File: config.mk
export PLATFORM = ihp-sg13g2
export DESIGN_NAME = bin2bcd_seq_flat
export DESIGN_NICKNAME = d
export VERILOG_FILES = /design/src/rtl/bcd_pkg.sv /design/src/rtl/bin2bcd_seq_if.sv /design/src/rtl/bcd_add3.sv /design/src/rtl/bin2bcd_seq.sv /design/src/flat_wrapper.sv
export SDC_FILE = /design/constraint.sdc
export NUM_CORES = 1
export LEC_CHECK = 0
export ABC_AREA = 0
export BUFFER_PORTS_ARGS = -buffer_cell sg13g2_buf_2
export CORE_ASPECT_RATIO = 1.2
export CORE_MARGIN = 17
export CORE_UTILIZATION = 57
export DETAILED_ROUTE_END_ITERATION = 8
export GPL_TIMING_DRIVEN = 0
export PLACE_DENSITY_LB_ADDON = 0.3
export SYNTH_ARGS = -nofsm -noshare
export SYNTH_HDL_FRONTEND = slang
export SYNTH_SLANG_ARGS = --single-unit
File: constraint.sdc
create_clock -name clk -period 1 [get_ports clk]
set_input_delay 0.05 -clock clk [delete_from_list [all_inputs] [get_ports clk]]
set_output_delay 0.05 -clock clk [all_outputs]
set_load 0.05 [all_outputs]
File: src/rtl/bcd_pkg.sv
// Shared constants for the sequential binary-to-BCD converter.
// State encodings stay as plain localparams for legacy tool flows.
package bcd_pkg;
    localparam int NIB = 4;
    localparam logic [1:0] S_IDLE  = 2'd0;
    localparam logic [1:0] S_SHIFT = 2'd1;
    localparam logic [1:0] S_DONE  = 2'd2;
endpackage

File: src/rtl/bin2bcd_seq_if.sv
// Start/done handshake plus held BCD digits between the
// requester (master) and the converter (slave).
interface bin2bcd_seq_if #(
    parameter int WIDTH = 8
);
    logic             start;
    logic [WIDTH-1:0] bin;
    logic             busy;
    logic             done;
    logic [3:0]       BCD0;
    logic [3:0]       BCD1;
    logic [3:0]       BCD2;

    modport master (
        output start, bin,
        input  busy, done, BCD0, BCD1, BCD2
    );

    modport slave (
        input  start, bin,
        output busy, done, BCD0, BCD1, BCD2
    );
endinterface

File: src/rtl/bcd_add3.sv
// Double-dabble nibble correction: add 3 when the digit is 5 or more.
// Inputs never exceed 9, so the 4-bit sum cannot overflow.
module bcd_add3
    import bcd_pkg::*;
(
    input  logic [NIB-1:0] in_nib,
    output logic [NIB-1:0] out_nib
);
    assign out_nib = (in_nib >= NIB'(5)) ? in_nib + NIB'(3) : in_nib;
endmodule

File: src/rtl/bin2bcd_seq.sv
// Sequential double-dabble converter: one shift per clock, WIDTH shifts,
// then the BCD nibbles are copied to held outputs with a one-cycle done.
module bin2bcd_seq
    import bcd_pkg::*;
#(
    parameter int WIDTH  = 8,
    parameter int DIGITS = 3
) (
    input  logic         clk,
    input  logic         rst,
    bin2bcd_seq_if.slave io
);
    localparam int BW = NIB * DIGITS;
    localparam int SW = BW + WIDTH;
    localparam int CW = $clog2(WIDTH + 1);
    localparam logic [CW-1:0] LAST = CW'(WIDTH - 1);

    logic [1:0]    state_q, state_d;
    logic [SW-1:0] sr_q, sr_d;
    logic [CW-1:0] cnt_q, cnt_d;
    logic [BW-1:0] bcd_q, bcd_d;
    logic          done_q, done_d;
    logic [BW-1:0] fix;

    for (genvar g = 0; g < DIGITS; g++) begin : g_add3
        bcd_add3 u_add3 (
            .in_nib  (sr_q[WIDTH + NIB*g +: NIB]),
            .out_nib (fix[NIB*g +: NIB])
        );
    end

    always_comb begin
        state_d = state_q;
        sr_d    = sr_q;
        cnt_d   = cnt_q;
        bcd_d   = bcd_q;
        done_d  = 1'b0;
        unique case (state_q)
            S_IDLE: begin
                if (io.start) begin
                    sr_d    = {{BW{1'b0}}, io.bin};
                    cnt_d   = '0;
                    state_d = S_SHIFT;
                end
            end
            S_SHIFT: begin
                // Corrected digits and remaining binary shift as one word.
                sr_d  = SW'({fix, sr_q[WIDTH-1:0]} << 1);
                cnt_d = cnt_q + CW'(1);
                if (cnt_q == LAST) begin
                    state_d = S_DONE;
                end
            end
            S_DONE: begin
                bcd_d   = sr_q[SW-1 -: BW];
                done_d  = 1'b1;
                state_d = S_IDLE;
            end
            default: begin
                state_d = S_IDLE;
            end
        endcase
    end

    always_ff @(posedge clk) begin
        if (rst) begin
            state_q <= S_IDLE;
            sr_q    <= '0;
            cnt_q   <= '0;
            bcd_q   <= '0;
            done_q  <= 1'b0;
        end else begin
            state_q <= state_d;
            sr_q    <= sr_d;
            cnt_q   <= cnt_d;
            bcd_q   <= bcd_d;
            done_q  <= done_d;
        end
    end

    assign io.busy = (state_q != S_IDLE);
    assign io.done = done_q;
    assign io.BCD0 = bcd_q[3:0];
    assign io.BCD1 = bcd_q[7:4];
    assign io.BCD2 = bcd_q[11:8];
endmodule

File: src/flat_wrapper.sv
// flat-port wrapper written by rule: the top's interface ports become plain ports
module bin2bcd_seq_flat import bcd_pkg::*;
#(
    parameter int WIDTH  = 8,
    parameter int DIGITS = 3
)
  (clk, rst, io_start, io_bin, io_busy, io_done, io_BCD0, io_BCD1, io_BCD2);
  bin2bcd_seq_if #(.WIDTH(WIDTH)) io_i ();
  input  logic clk;
  input  logic rst;
  input wire logic [$bits(io_i.start)-1:0] io_start;
  input wire logic [$bits(io_i.bin)-1:0] io_bin;
  output wire logic [$bits(io_i.busy)-1:0] io_busy;
  output wire logic [$bits(io_i.done)-1:0] io_done;
  output wire logic [$bits(io_i.BCD0)-1:0] io_BCD0;
  output wire logic [$bits(io_i.BCD1)-1:0] io_BCD1;
  output wire logic [$bits(io_i.BCD2)-1:0] io_BCD2;
  assign io_i.start = io_start;
  assign io_i.bin = io_bin;
  assign io_busy = io_i.busy;
  assign io_done = io_i.done;
  assign io_BCD0 = io_i.BCD0;
  assign io_BCD1 = io_i.BCD1;
  assign io_BCD2 = io_i.BCD2;
  bin2bcd_seq #(.WIDTH(WIDTH), .DIGITS(DIGITS)) u_core (.clk(clk), .rst(rst), .io(io_i));
endmodule
==> results_dict.tcl <==
set metrics [dict create \
    status "finished, final reports clean" \
    dp.cells 279 \
    required_ns 1.09 \
    die_h_um 119 \
    grt_pass1_vias 1655 \
    pwr-share-clk_pct 22.5 \
    vias_per_cell 5.63 \
    yosys-mux-area-fraction_pct 0.530 \
    crit_fanout 8 \
    synth-compound-area-share_pct 17.9 \
    syn_area_per_cell_sq_um 16.5 \
    detail_route.first_pass.iterations 4 \
    initial_core_util_pct 61.5 \
    fmax_mhz 1060 \
    clkTransAtPathRegs_ns 0.05 \
    metal4_length_um 335 \
    period_share_pct 94.2 \
    grt_max_degree 9 \
    seq_area_frac_synth_pct 55.8 \
    io_buffer_count 24 \
    drt_iter0_markers 129 \
    dp_hpwl_mm 4.68 \
    worstMarginPinSlew_ns 0.193 \
    drt-total-wl_mm 6.24 \
    grt_overflow 0 \
    dr.max_layer_used "Metal5" \
    hold_viol 0 \
    cts_root_buf "buf_4" \
    clk_latency_ns 0.22 \
    n_tap_cell 0 \
    design_area_sq_mm 0.00429 \
    grt_usage_pct 7.48 \
    drc 0 \
    drv_cap 0 \
    clkSinkCount 39 \
    finalWorstSetupSlack_ns 0.0577 \
    grt_pass1_wl_mm 10.2 \
    rsz0062_at_grt "false" \
    hold_path.class "in -> reg" \
    finClkSkew_ns 0.00637 \
    yosys_warnings 1 \
    setup_violations 0 \
    drv_fanout 0 \
    synth_area_sq_mm 0.00342 \
    slew_headroom_pct 92.3 \
    antennaDiodeCount 0 \
    worst_ep_arrival_time_ns 1.03 \
    wl_metal3_mm 2.32 \
    design.core.area_sq_mm 0.00556 \
    switchingPower_mw 0.465 \
    cts_buffers 9 \
    final_common_cell "nand2_1" \
    cp-end-kind "flop" \
    syn_inst 207 \
    dieArea_sq_mm 0.0124 \
    combPwrFrac_pct 5.8 \
    power.density_mw_per_mm2 703 \
    tritoncts "done" \
    fin_tns_setup_ns 0 \
    syn_to_final_growth_pct 25.3 \
    stdcell_count 300 \
    num_vias 1688 \
    antenna_found_initial 0 \
    cts_buffer_depth 2 \
    ir_drop_mv 6.07 \
    final_nets 312 \
    ant_nets 0 \
    io-pin-count 25 \
    p_leak_nw 103 \
    critPathKind "reg -> reg" \
    finalCriticalPeriod_ns 0.942 \
    globalplace.congestion 0.439 \
    final_cell_mix "43 x nand2_1, 39 x tiehi, 37 x dfrbpq_1" \
    synth_comb_area_leader "simple AND/OR/NAND/NOR gates" \
    htree_num_levels 3 \
    p_seq_share_pct 71.7 \
    ctsHoldBuffers 0 \
    p_sw_share_pct 15.4 \
    die_w_um 105 \
    yosys.area_share.simple_pct 19.9 \
    start_kind "flop" \
    post-route-util_pct 77.1 \
    synth_xor_area_share_pct 0.848 \
    intPower_mw 2.55 \
    post_drt_wl_per_cell_um 20.8 \
    synth_cell_types 28 \
    drive_gt1_share_pct 19.7 \
    placed_cell_area_sq_mm 0.00399 \
    wl_metal2_mm 3.54 \
    report.final.slew_viol_count 0 \
    num_rows 21 \
    pre_cts_ws_ns -0.226 \
    ys_seq_elements 39 \
]
## worst max-delay path, cell delays in order (launching register included)
cell and delay, ns:
dfrbpq_2 0.21, or2_2 0.16, a21oi_2 0.08, buf_4 0.11
buf_2 0.12, o21ai_1 0.09, o21ai_1 0.05
## registers in the layout, summed over array words and instances, names as in the netlist
name,flops
u_core.state_q,2
u_core.io.done,1
u_core.sr_q,20
u_core.cnt_q,4
u_core.bcd_q,12
## metrics by stage
stage | power, mW | hold WS (ns)
floorplan | 2.28 | 0.163
global placement | 2.32 | 0.229
detailed placement | 2.33 | 0.236
CTS | 3.01 | 0.00702
global route | 3.11 | 0.00330
finish | 3.01 | 0.0127
## layout make-up
cell class              instances  area [sq um]
fillers                       242          1270
clock buffers                   9           131
repair buffers                 45           428
flip-flops and latches         39          1910
clock inverters                 1          5.44
plain buffers                   9           105
tie cells                      39           283
multi-input cells             147          1360
inverters                      11          61.7
## synth_stat cells
| master | number | share of area, % |
|---|---|---|
| mux2_1 | 1 | 0.53 |
| buf_1 | 4 | 0.85 |
| nor2b_1 | 1 | 0.27 |
| or2_2 | 1 | 0.32 |
| nand2b_1 | 5 | 1.3 |
| buf_8 | 1 | 0.69 |
| nor3_2 | 1 | 0.48 |
| a221oi_1 | 7 | 3.0 |
| nand2b_2 | 1 | 0.42 |
| nand2_1 | 44 | 9.3 |
| buf_4 | 3 | 1.3 |
| or3_1 | 1 | 0.37 |
| a22oi_1 | 5 | 1.6 |
| tiehi | 1 | 0.21 |
| xor2_1 | 2 | 0.85 |
| a21oi_1 | 25 | 6.6 |
| inv_1 | 11 | 1.7 |
| a21o_1 | 1 | 0.37 |
| nand3_1 | 2 | 0.53 |
| buf_2 | 1 | 0.27 |
| nand2_2 | 1 | 0.32 |
| a21oi_2 | 3 | 1.3 |
| nor4_1 | 4 | 1.3 |
| or2_1 | 4 | 1.1 |
| o21ai_1 | 19 | 5.0 |
| nor2_1 | 16 | 3.4 |
| dfrbpq_1 | 39 | 56 |
| nor3_1 | 3 | 0.80 |
## metal layers
metal	vias to the layer above	GRT usage, %
Metal4	4	0
Metal1	886	-
Metal5	-	0
Metal2	722	21.5
Metal3	76	9.85
## timing repair
item / CTS / global route
endpoints found under the setup margin: 28 / 26
pin swaps: 1 / 2
resized for setup: 13 / 8
setup buffers: 3 / 8
hold endpoints to repair: 0 / 0
gates cloned: 0 / 0
## power groups by stage
stage | clock [mW] | sequential, mW | combinational, mW
2_1_floorplan | 0 | 2.18 | 0.101
3_3_place_gp | 0 | 2.18 | 0.135
3_5_place_dp | 0 | 2.19 | 0.149
4_1_cts | 0.689 | 2.16 | 0.161
5_1_grt | 0.751 | 2.16 | 0.196
6_report | 0.679 | 2.16 | 0.174
## final timing paths
path                     start              end  slack, ns  cells after the start
max          u_core.state_q[0]  u_core.sr_q[15]       0.06                      6
min                  io_bin[7]   u_core.sr_q[7]       0.01                      3
max reg2reg  u_core.state_q[0]  u_core.sr_q[15]       0.06                      6
min reg2reg    u_core.bcd_q[2]  u_core.bcd_q[2]       0.30                      2
## cell families (layout without fill, tap and decap cells)
| family | count (synthesis) | in the layout |
|---|---|---|
| and+or+nand+nor | 84 | 84 |
| AOI/OAI and AO/OA | 60 | 60 |
| DFF | 39 | 39 |
| buffers and inverters | 20 | 75 |
| xor gates and xnor gates | 2 | 2 |
| other | 1 | 39 |
| muxes | 1 | 1 |
Power figures use the tool's default switching activity.
